File: src/rtl/prescaled_counter_pkg.sv
// Shared encodings for the prescaled up/down counter: terminal-count modes, FSM states, direction.
package prescaled_counter_pkg;

  localparam logic [1:0] MODE_WRAP    = 2'b00;
  localparam logic [1:0] MODE_ONESHOT = 2'b01;
  localparam logic [1:0] MODE_RELOAD  = 2'b10;

  localparam logic DIR_UP   = 1'b0;
  localparam logic DIR_DOWN = 1'b1;

  typedef enum logic [1:0] {
    IDLE = 2'b00,
    RUN  = 2'b01,
    DONE = 2'b10
  } state_e;

endpackage

File: src/rtl/prescale_tick_gen.sv
// Free-running prescaler: tick is high in the cycle the count reaches limit, period limit+1 cycles.
// Counts only while run is high; clear or !run force it back to zero.
module prescale_tick_gen #(
  parameter int PRESCALE_WIDTH = 16
) (
  input  logic                      clk,
  input  logic                      rst,
  input  logic                      clear,
  input  logic                      run,
  input  logic [PRESCALE_WIDTH-1:0] limit,
  output logic                      tick
);

  logic [PRESCALE_WIDTH-1:0] presc_q, presc_d;

  // >= rather than == so a limit lowered below the current count still ticks.
  assign tick = run && (presc_q >= limit);

  always_comb begin
    presc_d = presc_q;
    if (clear || !run) begin
      presc_d = '0;
    end else if (tick) begin
      presc_d = '0;
    end else begin
      presc_d = presc_q + PRESCALE_WIDTH'(1);
    end
  end

  always_ff @(posedge clk or posedge rst) begin
    if (rst) begin
      presc_q <= '0;
    end else begin
      presc_q <= presc_d;
    end
  end

endmodule

File: src/rtl/prescaled_counter_ctrl.sv
// Up/down counter with prescaler, wrap/one-shot/reload terminal modes and compare match.
// Define SYNC_IN_EN to pass en/use_prescaler/dir/load/mode through 2-flop synchronisers (load edge-detected).
module prescaled_counter_ctrl
  import prescaled_counter_pkg::*;
#(
  parameter int COUNTER_WIDTH  = 24,
  parameter int PRESCALE_WIDTH = 16
) (
  input  logic                      clk,
  input  logic                      rst,
  input  logic                      en,
  input  logic                      use_prescaler,
  input  logic [PRESCALE_WIDTH-1:0] prescale_limit,
  input  logic                      dir,
  input  logic [1:0]                mode,
  input  logic                      load,
  input  logic [COUNTER_WIDTH-1:0]  load_val,
  input  logic [COUNTER_WIDTH-1:0]  cmp_val,
  output logic [COUNTER_WIDTH-1:0]  count,
  output logic                      tc_pulse,
  output logic                      match,
  output logic                      running,
  output logic                      done
);

  logic       en_e, use_e, dir_e, load_e;
  logic [1:0] mode_e;

`ifdef SYNC_IN_EN
  // Bit order: {mode[1:0], load, dir, use_prescaler, en}.
  logic [5:0] sync1_q, sync2_q;
  logic       load_prev_q;

  always_ff @(posedge clk or posedge rst) begin
    if (rst) begin
      sync1_q     <= '0;
      sync2_q     <= '0;
      load_prev_q <= 1'b0;
    end else begin
      sync1_q     <= {mode, load, dir, use_prescaler, en};
      sync2_q     <= sync1_q;
      load_prev_q <= sync2_q[3];
    end
  end

  assign en_e   = sync2_q[0];
  assign use_e  = sync2_q[1];
  assign dir_e  = sync2_q[2];
  assign load_e = sync2_q[3] & ~load_prev_q;
  assign mode_e = sync2_q[5:4];
`else
  assign en_e   = en;
  assign use_e  = use_prescaler;
  assign dir_e  = dir;
  assign load_e = load;
  assign mode_e = mode;
`endif

  state_e                     state_q;
  logic [COUNTER_WIDTH-1:0]   count_q, count_d;
  logic                       tc_q, tc_d;
  logic                       tick, step, term, run_ok;

  assign run_ok = (state_q == RUN) && en_e;

  prescale_tick_gen #(
    .PRESCALE_WIDTH(PRESCALE_WIDTH)
  ) u_tick_gen (
    .clk  (clk),
    .rst  (rst),
    .clear(load_e),
    .run  (run_ok),
    .limit(prescale_limit),
    .tick (tick)
  );

  assign step = run_ok && (use_e ? tick : 1'b1);
  assign term = (dir_e == DIR_DOWN) ? (count_q == '0) : (&count_q);

  always_comb begin
    count_d = count_q;
    tc_d    = 1'b0;
    if (load_e) begin
      count_d = load_val;
    end else if (step) begin
      if (dir_e == DIR_DOWN) count_d = count_q - COUNTER_WIDTH'(1);
      else                   count_d = count_q + COUNTER_WIDTH'(1);
      if (term) begin
        tc_d = 1'b1;
        if (mode_e == MODE_ONESHOT)     count_d = count_q;
        else if (mode_e == MODE_RELOAD) count_d = load_val;
      end
    end
  end

  always_ff @(posedge clk or posedge rst) begin
    if (rst) begin
      state_q <= IDLE;
      count_q <= '0;
      tc_q    <= 1'b0;
    end else begin
      count_q <= count_d;
      tc_q    <= tc_d;
      case (state_q)
        IDLE: if (en_e) state_q <= RUN;
        RUN: begin
          if (!en_e)                                       state_q <= IDLE;
          else if (tc_d && mode_e == MODE_ONESHOT)         state_q <= DONE;
        end
        DONE: begin
          if (!en_e)       state_q <= IDLE;
          else if (load_e) state_q <= RUN;
        end
        default: state_q <= IDLE;
      endcase
    end
  end

  assign count    = count_q;
  assign tc_pulse = tc_q;
  assign match    = (count_q == cmp_val);
  assign running  = (state_q == RUN);
  assign done     = (state_q == DONE);

endmodule

File: config.mk
export PLATFORM = ihp-sg13g2
export DESIGN_NAME = prescaled_counter_ctrl
export DESIGN_NICKNAME = d
export VERILOG_FILES = /design/src/rtl/prescaled_counter_pkg.sv /design/src/rtl/prescale_tick_gen.sv /design/src/rtl/prescaled_counter_ctrl.sv
export SDC_FILE = /design/constraint.sdc
export NUM_CORES = 1
export LEC_CHECK = 0
export ABC_AREA = 1
export BUFFER_PORTS_ARGS = -buffer_cell sg13g2_buf_1
export CORE_ASPECT_RATIO = 1.1
export CORE_MARGIN = 18
export CORE_UTILIZATION = 50
export CTS_CLUSTER_DIAMETER = 100
export DETAILED_ROUTE_END_ITERATION = 10
export PLACE_DENSITY = 0.75
export SETUP_SLACK_MARGIN = 0.2
export SYNTH_ARGS = -nofsm -noshare
export SYNTH_HDL_FRONTEND = slang
export SYNTH_SLANG_ARGS = --single-unit
export TNS_END_PERCENT = 5
File: constraint.sdc
create_clock -name clk -period 2.1 [get_ports clk]
set_clock_uncertainty 0.1 [all_clocks]
set_input_delay 0.105 -clock clk [delete_from_list [all_inputs] [get_ports clk]]
set_output_delay 0.105 -clock clk [all_outputs]
set_load 0.02 [all_outputs]
File: ihp-sg13g2_excerpts/config.mk
# From ihp-sg13g2/config.mk (excerpt)
# The design's config.mk overrides what is set with ?=.
export DONT_USE_CELLS += \
sg13g2_lgcp_1 \
sg13g2_sighold \
sg13g2_slgcp_1 \
sg13g2_dfrbp_2
export MIN_ROUTING_LAYER    ?= Metal2
export MAX_ROUTING_LAYER    ?= Metal5
File: ihp-sg13g2_excerpts/tech.lef
# From ihp-sg13g2/lef/sg13g2_tech.lef (excerpt)
LAYER Metal1
  TYPE ROUTING ;
  DIRECTION HORIZONTAL ;
  PITCH 0.42 ;
  WIDTH 0.16 ;
END Metal1
LAYER Metal2
  TYPE ROUTING ;
  DIRECTION VERTICAL ;
  PITCH 0.48 ;
  WIDTH 0.20 ;
END Metal2
LAYER Metal3
  TYPE ROUTING ;
  DIRECTION HORIZONTAL ;
  PITCH 0.42 ;
  WIDTH 0.20 ;
END Metal3
LAYER Metal4
  TYPE ROUTING ;
  DIRECTION VERTICAL ;
  PITCH 0.48 ;
  WIDTH 0.20 ;
END Metal4
LAYER Metal5
  TYPE ROUTING ;
  DIRECTION HORIZONTAL ;
  PITCH 0.42 ;
  WIDTH 0.20 ;
END Metal5
# From ihp-sg13g2/lef/sg13g2_stdcell.lef (excerpt)
SITE CoreSite
  CLASS CORE ;
  SIZE 0.48 BY 3.78 ;
END CoreSite
File: ihp-sg13g2_excerpts/setRC.tcl
# From ihp-sg13g2/setRC.tcl (excerpt)
# kohm/um and pF/um, for estimates until the routed wires are extracted.
set_layer_rc -layer Metal2 -resistance 2.53519E-03 -capacitance 1.69121E-04
set_layer_rc -layer Metal3 -resistance 1.54329E-03 -capacitance 1.82832E-04
set_layer_rc -layer Metal4 -resistance 6.31424E-04 -capacitance 1.66454E-04
set_layer_rc -layer Metal5 -resistance 6.84051E-04 -capacitance 8.57431E-05
set_wire_rc -signal -resistance 2.07259E-03 -capacitance 1.73072E-04
set_wire_rc -clock -resistance 2.48603E-03 -capacitance 1.44812E-04
File: ihp-sg13g2_excerpts/cells.lib
/* An excerpt, not the whole library; the values are those that the flow read. It holds, for a
   selection of cell families, the type with the most instances after synthesis of the first run. It
   also covers part of the worst setup path after synthesis of the first run. Some of that path's
   arcs have their delay table, in full. Everything else is left out. */
/* ihp-sg13g2/lib/sg13g2_stdcell_typ_1p20V_25C.lib */
library (sg13g2_stdcell_typ_1p20V_25C) {
  delay_model : table_lookup;
  capacitive_load_unit (1,pf);
  leakage_power_unit : "1pW";
  time_unit : "1ns";
  voltage_unit : "1V";
  nom_temperature : 25;
  nom_voltage : 1.2;
  operating_conditions (sg13g2_stdcell_typ_1p20V_25C) {
    process : 1;
    temperature : 25;
    voltage : 1.2;
  }
  lu_table_template (TIMING_DELAY_7x7ds1) {
    variable_1 : input_net_transition;
    variable_2 : total_output_net_capacitance;
  }
  cell (sg13g2_dfrbpq_1) {
    area : 48.9888;
    cell_leakage_power : 510.516;
    pin (Q) {
      direction : "output";
      function : "IQ";
      timing () {
        related_pin : "CLK";
        timing_sense : non_unate;
        timing_type : rising_edge;
        cell_rise (TIMING_DELAY_7x7ds1) {
          index_1 ("0.0186, 0.0966, 0.174, 0.3294, 0.6408, 1.263, 2.5074");
          index_2 ("0.001, 0.0234, 0.039, 0.0648, 0.108, 0.18, 0.3");
          values ( \
            "0.156312, 0.221556, 0.264872, 0.336742, 0.456284, 0.655461, 0.98727", \
            "0.193883, 0.259702, 0.303134, 0.374646, 0.494267, 0.693571, 1.02603", \
            "0.219552, 0.28525, 0.328671, 0.400172, 0.519756, 0.718981, 1.05283", \
            "0.258003, 0.323679, 0.367198, 0.438686, 0.558207, 0.75734, 1.0894", \
            "0.313349, 0.378983, 0.422406, 0.494019, 0.613563, 0.812697, 1.14462", \
            "0.389671, 0.455303, 0.498808, 0.570266, 0.689911, 0.889149, 1.22102", \
            "0.492522, 0.55849, 0.601935, 0.673454, 0.793027, 0.992345, 1.32417" \
          );
        }
      }
    }
    pin (CLK) {
      direction : "input";
      capacitance : 0.00276968;
    }
    pin (D) {
      direction : "input";
      capacitance : 0.00141962;
    }
    pin (RESET_B) {
      direction : "input";
      capacitance : 0.00508666;
    }
    ff (IQ,IQN) {
      clear : "RESET_B'";
      clocked_on : "CLK";
      next_state : "D";
    }
  }
  cell (sg13g2_inv_1) {
    area : 5.4432;
    cell_leakage_power : 63.0032;
    pin (Y) {
      direction : "output";
      function : "!(A)";
    }
    pin (A) {
      direction : "input";
      capacitance : 0.00286745;
    }
  }
  cell (sg13g2_nand2_1) {
    area : 7.2576;
    cell_leakage_power : 81.2456;
    pin (Y) {
      direction : "output";
      function : "!(A*B)";
    }
    pin (A) {
      direction : "input";
      capacitance : 0.00288593;
    }
    pin (B) {
      direction : "input";
      capacitance : 0.00297812;
    }
  }
  cell (sg13g2_nand2_2) {
    area : 10.8864;
    pin (Y) {
      direction : "output";
      function : "!(A*B)";
      timing () {
        related_pin : "B";
        timing_sense : negative_unate;
        timing_type : combinational;
        cell_fall (TIMING_DELAY_7x7ds1) {
          index_1 ("0.0186, 0.0966, 0.174, 0.3294, 0.6408, 1.263, 2.5074");
          index_2 ("0.001, 0.0468, 0.078, 0.1296, 0.216, 0.36, 0.6");
          values ( \
            "0.0335398, 0.133185, 0.199677, 0.309473, 0.493418, 0.799786, 1.31017", \
            "0.0573555, 0.170153, 0.237361, 0.347459, 0.53152, 0.838136, 1.34871", \
            "0.0707263, 0.201703, 0.271956, 0.383336, 0.567648, 0.874229, 1.38559", \
            "0.0874377, 0.253501, 0.332187, 0.450887, 0.638709, 0.946017, 1.45676", \
            "0.109149, 0.33448, 0.431088, 0.567201, 0.771483, 1.08904, 1.60204", \
            "0.141235, 0.454795, 0.580609, 0.752435, 0.993675, 1.34648, 1.8855", \
            "0.190172, 0.620193, 0.797667, 1.02807, 1.33693, 1.76615, 2.37824" \
          );
        }
      }
    }
    pin (A) {
      direction : "input";
      capacitance : 0.00559162;
    }
    pin (B) {
      direction : "input";
      capacitance : 0.00571313;
    }
  }
  cell (sg13g2_nor2_1) {
    area : 7.2576;
    cell_leakage_power : 82.9235;
    pin (Y) {
      direction : "output";
      function : "!(A+B)";
    }
    pin (A) {
      direction : "input";
      capacitance : 0.00304068;
    }
    pin (B) {
      direction : "input";
      capacitance : 0.00291906;
    }
  }
}
; ---- The excerpt's cells in the synthesized netlist of the first run
[synth_cells_by_type]
columns = lib_cell, n, total_area_um2
row1 = nand2_1, 107, 776.6
row2 = nor2_1, 74, 537.1
row3 = inv_1, 67, 364.7
row4 = dfrbpq_1, 43, 2106.5
row5 = nand2_2, 26, 283.0
row6 = other types (25), 263, 2933.5
row7 = total, 580, 7001.4

; ---- Slew, load and delay along the worst setup path after synthesis of the first run
; No wires, ideal clock.
[synth_launch]
path_type = flip-flop to flip-flop
launch_clk_at_ns = 0.0000
[synth_path_arcs]
columns = lib_cell, pins, edges, in_slew_ns, load_pF, cell_delay_ns, t_out_ns
row1 = dfrbpq_1, CLK->Q, rise->rise, 0.0000, 0.0239, 0.2137, 0.2137
row2 = buf_4, A->X, rise->rise, 0.1050, 0.0233, 0.1343, 0.3481
row3 = xor2_1, B->X, rise->rise, 0.0435, 0.0178, 0.1818, 0.5298
row4 = nand2_2, B->Y, rise->fall, 0.1736, 0.0061, 0.0853, 0.6151
row5 = o21ai_1, A1->Y, fall->rise, 0.0530, 0.0108, 0.1487, 0.7639
row6 = nand2_2, A->Y, rise->fall, 0.1441, 0.0083, 0.0777, 0.8416
row7 = nand2_2, A->Y, fall->rise, 0.0580, 0.0088, 0.0431, 0.8847
row8 = nand2_2, A->Y, rise->fall, 0.0365, 0.0055, 0.0429, 0.9276
row9 = nand2_2, A->Y, fall->rise, 0.0347, 0.0108, 0.0395, 0.9671
row10 = nand2_2, A->Y, rise->fall, 0.0389, 0.0055, 0.0436, 1.0107
row11 = nand2_2, A->Y, fall->rise, 0.0348, 0.0080, 0.0352, 1.0459
row12 = nand2_1, A->Y, rise->fall, 0.0335, 0.0059, 0.0558, 1.1017
row13 = a21oi_1, A1->Y, fall->rise, 0.0486, 0.0022, 0.0643, 1.1660
row14 = nand3b_1, A_N->Y, rise->rise, 0.0510, 0.0029, 0.0744, 1.2404
row15 = nand2_1, A->Y, rise->fall, 0.0444, 0.0028, 0.0459, 1.2864
row16 = nand2_1, A->Y, fall->rise, 0.0338, 0.0029, 0.0327, 1.3190
row17 = nand2_1, A->Y, rise->fall, 0.0303, 0.0014, 0.0354, 1.3545
[synth_capture]
arrival_ns = 1.3545
required_ns = 1.8810
path_slack_ns = 0.5265

==> results of run 1 <==
[layout by cell type, fill, tap and decap left out]
master / instances
dfrbpq_2: 3
nand3_1: 20
nand2b_1: 7
xnor2_1: 27
and4_1: 1
or2_1: 2
nor2_1: 74
a21oi_1: 42
nor2_2: 7
nor4_1: 7
nor3_1: 23
dfrbpq_1: 40
inv_2: 2
nand2_1: 104
a22oi_1: 9
inv_1: 72
nand2b_2: 1
and3_1: 1
nand3b_1: 3
o21ai_1: 33
nor2b_1: 10
and2_1: 2
nand2_2: 29
buf_4: 12
buf_2: 7
xor2_1: 30
nor3_2: 2
buf_1: 135
buf_8: 2
dlygate4sd3_1: 12
nand4_1: 10
[registers in the layout (all words and copies together) (netlist names)]
| name | count |
|---|---|
| tc_pulse | 1 |
| u_tick_gen.presc_q | 16 |
| count | 24 |
| state_q | 2 |
[final cells by class]
cell class,count,share of cell area (%)
sequential,43,25.92
multi-input combinational,444,51.16
clock buffer,9,1.604
inverter,69,4.655
clock inverter,5,0.3341
timing repair buffer,159,16.33
[timing repair]
action | in CTS | in global routing
hold buffers | 11 | 1
endpoints found under the setup margin | 5 | 24
gates resized for setup | 1 | 21
setup buffers | 0 | 5
endpoints found under the hold margin | 11 | 1
pin swaps | 0 | 2
[cells by family after synthesis]
kind of cell              synth area share [%]
and+or+nand+nor                          36.33
buffers and inverters                    10.65
AOI/OAI and AO/OA                        11.11
xor gates and xnor gates                 11.82
DFF                                      30.09
[how the worst min path moves through the flow]
stage	startpoint	end	slack, ns	depth (start not counted)
2_1_floorplan	en	state_q[1]$_DFFE_PP0P_	0.12	2
3_3_place_gp	u_tick_gen.presc_q[0]$_DFF_PP0_	u_tick_gen.presc_q[0]$_DFF_PP0_	0.19	1
3_5_place_dp	u_tick_gen.presc_q[0]$_DFF_PP0_	u_tick_gen.presc_q[0]$_DFF_PP0_	0.20	1
4_1_cts	load_val[14]	count[14]$_DFFE_PP0P_	0.003	3
5_1_grt	load_val[14]	count[14]$_DFFE_PP0P_	0.009	3
6_report	load_val[14]	count[14]$_DFFE_PP0P_	0.01	3
[worst reg2reg max path, stage delays in order (launching register included)]
cell      delay, ns
dfrbpq_1       0.24
buf_2          0.13
inv_1          0.04
nand2_1        0.03
a21oi_1        0.09
nor2_1         0.12
nand2_1        0.07
nand2_1        0.08
nand2_1        0.09
nand2_1        0.06
nand2_1        0.08
nand2_2        0.05
nand2_1        0.07
nand2_2        0.05
nand2b_2       0.06
nand2_1        0.04
nor2b_1        0.03
nor2_1         0.06
a21oi_1        0.07
nand2_1        0.04
nand2_1        0.04
[per-stage QoR]
stage	utilization [%]	hold WS (ns)	power (mW)	cell area, um2	instances
CTS	58.97	0.003453	3.093	8012	723
finish	59.96	0.01075	3.113	8147	729
detailed placement	56.48	0.1954	2.716	7673	698
floorplan	-	0.1189	2.377	7002	580
global route	59.96	0.008542	3.328	8147	729
global placement	56.48	0.1919	2.690	7673	698
[report_power, final]
part / switching [mW] / internal (mW)
clock network: 0.193 / 0.165
registers: 0.159 / 1.32
logic: 0.782 / 0.498
total: 1.13 / 1.98
[per-layer routing]
layer | vias to the layer above | part of all wire, % | track usage (%)
Metal5 | - | 0 | 0
Metal4 | 0 | 4.5 | 0.4557
Metal3 | 115 | 43 | 14.53
Metal2 | 1827 | 52 | 23.24
Metal1 | 2178 | - | -
==> reports/metrics.yaml, run 1 <==
critPathMostFrequentCell: "nand2_1"
die_w_um: 148.8
synthDistinctLibCells: 30
r2r_start: "count[1]$_DFFE_PP0P_"
grt_pass1_wl_um: 25660
ys_seq_area_share_pct: 30.09
clock-root-buffer: "buf_4"
avgSynthCellArea_um2: 12.07
powerDensity_mw_per_mm2: 382.2
slew_viol_final: 0
area_delta_synth_final_pct: 16.35
setup_slack_ns: 0.3515
nWellTaps: 0
pin_count: 100
rsz0062_at_grt: "true"
start_kind: "flip-flop"
cp_max_fo: 5
syn_area_mm2: 0.007002
yosysWarnings: 1
cp.arrival_ns: 1.77
cts.path.max_buffers: 2
cts_buffers: 9
cts_sinks: 43
drv_fanout: 0
fin_tns_setup_ns: 0
drt-total-wl_um: 16250
final_nets: 798
hpwl_um: 13600
maxCapViolations: 0
grt_antenna_before_repair: 0
synthTopCellsByCount: "107 x nand2_1, 74 x nor2_1, 67 x inv_1"
endpoint: "count[20]$_DFFE_PP0P_"
clk_pin_slew_ns: 0.05
wl_metal3_um: 7017
grt_use_total_pct: 9.325
syn_inst: 580
grt-ovfl-total: 0
r2r_slack_ns: 0.35
worstPathCellList: "buf_2 > inv_1 > nand2_1 > a21oi_1 > nor2_1 > nand2_1 > nand2_1 > nand2_1 > nand2_1 > nand2_1 > nand2_2 > nand2_1 > nand2_2 > nand2b_2 > nand2_1 > nor2b_1 > nor2_1 > a21oi_1 > nand2_1 > nand2_1"
crit_start: "count[1]$_DFFE_PP0P_"
irDropWorstVdd_uv: 7601
cp.depth: 20
wl_per_cell_um: 22.29
clk_latency_ns: 0.23
critPathCaptureType: "flip-flop"
dr.first_iter.drc_count: 279
fmax_mhz: 571.9
syn-num-nets: 652
htree_levels: 3
cts_tree: "built"
drive_above_1_share_pct: 8.916
ys_seq_elements: 43
pre_cts_ws_ns: 0.1906
initial_core_util_pct: 51.54
wl_metal2_um: 8504
fin_crit_ns: 1.748
worstPathBufferInverterCount: 2
die_area_mm2: 0.02383
cellLeakagePower_nw: 368.6
ant_nets: 0
coreArea_mm2: 0.01359
worstSetupPathType: "reg2reg"
yosysMostFrequentCell: "nand2_1"
synth_top_cell_area_share_pct: 30.09
ff_latch_area_mm2: 0.002112
drc: 0
worstMarginPinSlew_ns: 0.2837
port_buffers: 99
max_slew_margin_pct: 88.69
period_share_pct: 83.26
reg2reg_to: "count[20]$_DFFE_PP0P_"
grt_max_degree: 9
r2r_cells: 20
multiInputGateArea_mm2: 0.004168
cp.required_ns: 2.12
drtPass1Iterations: 4
crit_slowest_cell: "dfrbpq_1"
vias: 4120
synthFlopType: "dfrbpq_1"
gp_congestion: 0.5091
metal4_length_um: 730
grt_pass1_vias: 4086
max_stage_delay_ns: 0.24
outcome: "finished, final reports clean"
fill_cells: 790
rows: 32
finalHoldViolCount: 0
setup_violations: 0
viasPerCell: 5.652
synth_area_leaders: "dfrbpq_1 30%, nand2_1 11%, nor2_1 7.7%"
critical_path.top_delay_family: "simple AND/OR/NAND/NOR gates"
die_height_um: 160.1
diodes: 0
hold_path_class: "in2reg"
synth_top_cell_by_area: "dfrbpq_1"
Power figures use the tool's default switching activity.
==> run 2: changes to the inputs <==
--- a/config.mk
+++ b/config.mk
@@ -12,7 +12,7 @@
 export CORE_UTILIZATION = 50
 export CTS_CLUSTER_DIAMETER = 100
 export DETAILED_ROUTE_END_ITERATION = 10
-export PLACE_DENSITY = 0.75
+export PLACE_DENSITY = 0.78
 export SETUP_SLACK_MARGIN = 0.2
 export SYNTH_ARGS = -nofsm -noshare
 export SYNTH_HDL_FRONTEND = slang
==> constraint.sdc (replaced) <==
create_clock -name clk -period 1.4 [get_ports clk]
set_clock_uncertainty 0.1 [all_clocks]
set_input_delay 0.07 -clock clk [delete_from_list [all_inputs] [get_ports clk]]
set_output_delay 0.07 -clock clk [all_outputs]
set_load 0.02 [all_outputs]
==> reports/metrics.yaml, run 2 (synthesis results as in run 1) <==
outcome: "complete, but fails checks"
violations: "setup timing"
powerDensity_mw_per_mm2: 563.4
swShare_pct: 38.97
cts_buffers: 9
p_comb_share_pct: 51.8
fin_util_pct: 75.08
largest_reg_flops: 24
layout_commonest_cell: "buf_1"
whs_ns: 0.01834
use_metal3_pct: 15.80
die_area_mm2: 0.02383
vias: 5447
worstPathBufferInverterCount: 4
drc: 0
setup_slack_ns: -0.3714
grt_use_total_pct: 11.42
cellLeakagePower_nw: 293.6
worstSetupPathType: "reg2reg"
cp.required_ns: 1.41
metal4_usage_pct: 0.7405
drive_above_1_share_pct: 20.61
grt_antenna_before_repair: 0
grt_use_metal2_pct: 30.81
dr.first_iter.drc_count: 515
rows: 32
start_kind: "flip-flop"
critPathCaptureType: "flip-flop"
p_int_mw: 3.507
grt_pass1_vias: 4817
pre_cts_ws_ns: -0.3167
htree_levels: 3
drv_fanout: 0
slew_viol_final: 0
final_nets: 979
worstPathCellList: "buf_4 > nand3_1 > nor3_2 > nand4_1 > nand2_2 > nand4_1 > buf_1 > nand2_2 > buf_8 > buf_8 > nor2_1 > a21oi_1"
drt-total-wl_um: 22870
design_area_mm2: 0.01020
max_stage_delay_ns: 0.21
r2r_start: "count[11]$_DFFE_PP0P_"
rsz0062_at_grt: "true"
wl_per_cell_um: 25.08
cts_sinks: 43
clk_latency_ns: 0.24
die_w_um: 148.8
max_slew_margin_pct: 88.46
pwr-share-clk_pct: 10.4
fill_cells: 578
area_delta_synth_final_pct: 45.69
busiest_layer: "Metal2"
crit_slowest_cell: "dfrbpq_2"
grt-ovfl-total: 0
crit_start: "count[11]$_DFFE_PP0P_"
power_frac_seq_pct: 37.8
maxCapViolations: 0
dpl-instance-area_mm2: 0.009027
pin_count: 100
fin_crit_ns: 1.771
fmax_mhz: 564.5
layout_common_cells: "278 x buf_1, 77 x nand2_1, 63 x nor2_1"
die_height_um: 160.1
grt_pass1_wl_um: 31230
worstMarginPinSlew_ns: 0.2893
drtPass1Iterations: 5
period_share_pct: 126.5
port_buffers: 99
cts_tree: "built"
setup_violations: 44
cts.path.max_buffers: 2
cp_max_fo: 6
nWellTaps: 0
hold_path_class: "in2reg"
gp_congestion: 0.5270
finalHoldViolCount: 0
total_power_mw: 5.747
critical_path.top_delay_family: "simple AND/OR/NAND/NOR gates"
clock-root-buffer: "buf_4"
initial_core_util_pct: 51.54
diodes: 0
viasPerCell: 5.973
p_sw_mw: 2.240
grt_max_degree: 9
hpwl_um: 15550
cp.arrival_ns: 1.78
coreArea_mm2: 0.01359
hold_start: "load_val[15]"
clk_pin_slew_ns: 0.05
irDropWorstVdd_uv: 13330
ant_nets: 0
## run 2: cell count changes in the layout (fill, tap and decap cells not counted), sizes merged
cell         before  now
buf             156  333
dlygate4sd3      12   18
## run 2: routing by layer
layer	routed length, um	part of all wire, %
Metal4	2927	13
Metal2	11340	50
Metal5	66	0.29
Metal3	8540	37
## run 2: power by group through the flow
stage / logic (mW) / registers, mW / clock network [mW]
CTS: 2.59 / 2.14 / 0.600
finish: 2.98 / 2.17 / 0.597
global route: 3.20 / 2.19 / 0.650
detailed placement: 2.46 / 2.15 / 0
global placement: 2.37 / 2.14 / 0
floorplan: 1.35 / 2.26 / 0
## run 2: final timing paths
path,endpoint,depth (start not counted),slack (ns)
setup / recovery,count[12]$_DFFE_PP0P_,12,-0.37
hold / removal,count[15]$_DFFE_PP0P_,5,0.02
setup reg to reg,count[12]$_DFFE_PP0P_,12,-0.37
hold reg to reg,u_tick_gen.presc_q[0]$_DFF_PP0_,2,0.24
max in group asynchronous,u_tick_gen.presc_q[14]$_DFF_PP0_,4,0.68
min in group asynchronous,count[15]$_DFFE_PP0P_,2,0.12
## run 2: what timing repair did
item,4_1_cts,5_1_grt
hold endpoints to repair,17,0
setup buffers,9,11
gates cloned,0,0
pin swaps,7,25
hold buffers,18,0
endpoints found under the setup margin,44,44
resized for setup,48,69
## run 2: through the flow
stage               std cells  setup TNS, ns
floorplan                 580         -1.848
global placement          858         -5.026
detailed placement        858         -7.767
CTS                       901         -6.721
global route              912         -16.60
finish                    912         -12.04
## run 2: worst min-delay path, stage by stage
cell and delay (ns):
buf_1 0.06, nand2_2 0.04, o21ai_1 0.06, nor2_2 0.06, a21oi_1 0.03
## run 2: area by class of cell
class                      count  area (um2)  area share (%)
multi-input combinational    444        4494           44.06
timing repair buffer         340        2997           29.38
sequential                    43        2134           20.92
clock buffer                  11       145.2           1.423
inverter                      69       402.8           3.949
clock inverter                 5       27.22          0.2668
==> run 3: changes to the inputs <==
--- a/config.mk
+++ b/config.mk
@@ -9,10 +9,10 @@
 export BUFFER_PORTS_ARGS = -buffer_cell sg13g2_buf_1
 export CORE_ASPECT_RATIO = 1.1
 export CORE_MARGIN = 18
-export CORE_UTILIZATION = 50
+export CORE_UTILIZATION = 51
 export CTS_CLUSTER_DIAMETER = 100
 export DETAILED_ROUTE_END_ITERATION = 10
-export PLACE_DENSITY = 0.78
+export PLACE_DENSITY = 0.8
 export SETUP_SLACK_MARGIN = 0.2
 export SYNTH_ARGS = -nofsm -noshare
 export SYNTH_HDL_FRONTEND = slang
==> reports/metrics.yaml, run 3 (synthesis results as in run 1) <==
diodes: 0
metal4_length_um: 3766
fill_cells: 563
rows: 32
vias: 5733
rsz0062_at_grt: "true"
grt_pass1_vias: 5067
hold_path_class: "in2reg"
drc: 0
grt-ovfl-total: 0
cts_buffers: 9
fmax_mhz: 536.6
slew_viol_final: 0
layout_common_cells: "299 x buf_1, 76 x nand2_1, 68 x nor2_1"
wl_per_cell_um: 26.59
htree_levels: 3
dr.first_iter.drc_count: 517
die_area_mm2: 0.02347
die_w_um: 147.7
setup_slack_ns: -0.4637
dp.cells: 866
cts_sinks: 43
grt_antenna_before_repair: 0
worstMarginPinSlew_ns: 0.2670
drive_above_1_share_pct: 17.26
ff_latch_area_mm2: 0.002132
clk_pin_slew_ns: 0.06
irDropWorstVdd_uv: 13810
r2r_slack_ns: -0.46
violations: "setup timing"
setup_violations: 44
outcome: "complete, but fails checks"
instances_no_fill: 933
maxCapViolations: 0
cellLeakagePower_nw: 280.9
final_nets: 1000
multiInputGateArea_mm2: 0.004436
drt-total-wl_um: 24810
viasPerCell: 6.145
total_power_mw: 5.753
drtPass1Iterations: 5
clock-root-buffer: "buf_4"
drv_fanout: 0
max_slew_margin_pct: 89.35
cts_tree: "built"
cp_max_fo: 4
initial_core_util_pct: 51.98
wl_metal3_um: 8762
pin_count: 100
hpwl_um: 15420
finalHoldViolCount: 0
dpl-instance-area_mm2: 0.009057
start_kind: "flip-flop"
worstSetupPathType: "reg2reg"
layout_commonest_cell: "buf_1"
clk_latency_ns: 0.25
gp_congestion: 0.4945
fin_util_pct: 76.60
critPathCaptureType: "flip-flop"
grt_use_total_pct: 12.41
nWellTaps: 0
whs_ns: 0.04232
die_height_um: 158.9
cp.required_ns: 1.42
powerDensity_mw_per_mm2: 557.6
grt_max_degree: 9
period_share_pct: 133.1
largest_reg_flops: 24
fin_crit_ns: 1.864
area_delta_synth_final_pct: 47.37
wl_metal2_um: 12140
port_buffers: 99
ant_nets: 0
grt_pass1_wl_um: 33570
cp.arrival_ns: 1.88
design_area_mm2: 0.01032
cts.path.max_buffers: 2
coreArea_mm2: 0.01347
[run 3: changes by cell type in the layout (fill, tap and decap cells not counted), sizes merged]
cell | before | now
dlygate4sd3 | 18 | 26
buf | 333 | 346
[run 3: worst paths after layout]
| kind | start | end | cells past startpoint |
|---|---|---|---|
| max in group asynchronous | rst | u_tick_gen.presc_q[8]$_DFF_PP0_ | 4 |
| hold / removal | load_val[18] | count[18]$_DFFE_PP0P_ | 5 |
| hold reg to reg | u_tick_gen.presc_q[0]$_DFF_PP0_ | u_tick_gen.presc_q[0]$_DFF_PP0_ | 2 |
| setup reg to reg | count[8]$_DFFE_PP0P_ | count[13]$_DFFE_PP0P_ | 14 |
| setup / recovery | count[8]$_DFFE_PP0P_ | count[13]$_DFFE_PP0P_ | 14 |
| min in group asynchronous | rst | count[13]$_DFFE_PP0P_ | 3 |
[run 3: power by group]
group / switching, mW / total [mW] / internal, mW
registers: 0.169 / 2.16 / 1.99
logic: 1.75 / 2.97 / 1.22
clock network: 0.357 / 0.622 / 0.264
total: 2.28 / 5.75 / 3.48
[run 3: area by class of cell]
class / instances / area share [%]
multi-input combinational: 444 / 42.99
sequential: 43 / 20.66
clock inverter: 5 / 0.2638
inverter: 69 / 3.781
clock buffer: 11 / 1.407
timing repair buffer: 361 / 30.89
[run 3: stage by stage]
| stage | setup TNS, ns | setup slack, ns |
|---|---|---|
| after floorplan | -1.848 | -0.09227 |
| after CTS | -6.464 | -0.2356 |
| after global placement | -5.830 | -0.2534 |
| final | -13.29 | -0.4637 |
| after global routing | -17.20 | -0.5493 |
| after detailed placement | -8.529 | -0.3174 |
[run 3: repair_timing]
item | CTS | global route
setup buffers | 22 | 3
endpoints found under the setup margin | 44 | 44
endpoints found under the hold margin | 24 | 3
hold buffers | 24 | 2
pin swaps | 11 | 11
gates resized for setup | 40 | 60
[run 3: worst max-delay path: stages (launching register included)]
cell and delay [ns]:
dfrbpq_2 0.21, buf_4 0.11, xor2_1 0.16, buf_1 0.12, nand2_1 0.11, nor2_1 0.14, nand2_2 0.10, nand2_2 0.06
nand2_2 0.06, nand2_2 0.05, buf_1 0.11, xnor2_1 0.10, o21ai_1 0.14, nor2_1 0.06, a21oi_1 0.10
[run 3: per-layer routing]
| metal | track usage, % | vias up | part of all wire (%) |
|---|---|---|---|
| Metal1 | - | 2589 | - |
| Metal2 | 33.69 | 2612 | 49 |
| Metal3 | 16.10 | 501 | 35 |
| Metal4 | 2.079 | 31 | 15 |
| Metal5 | 0 | - | 0.58 |
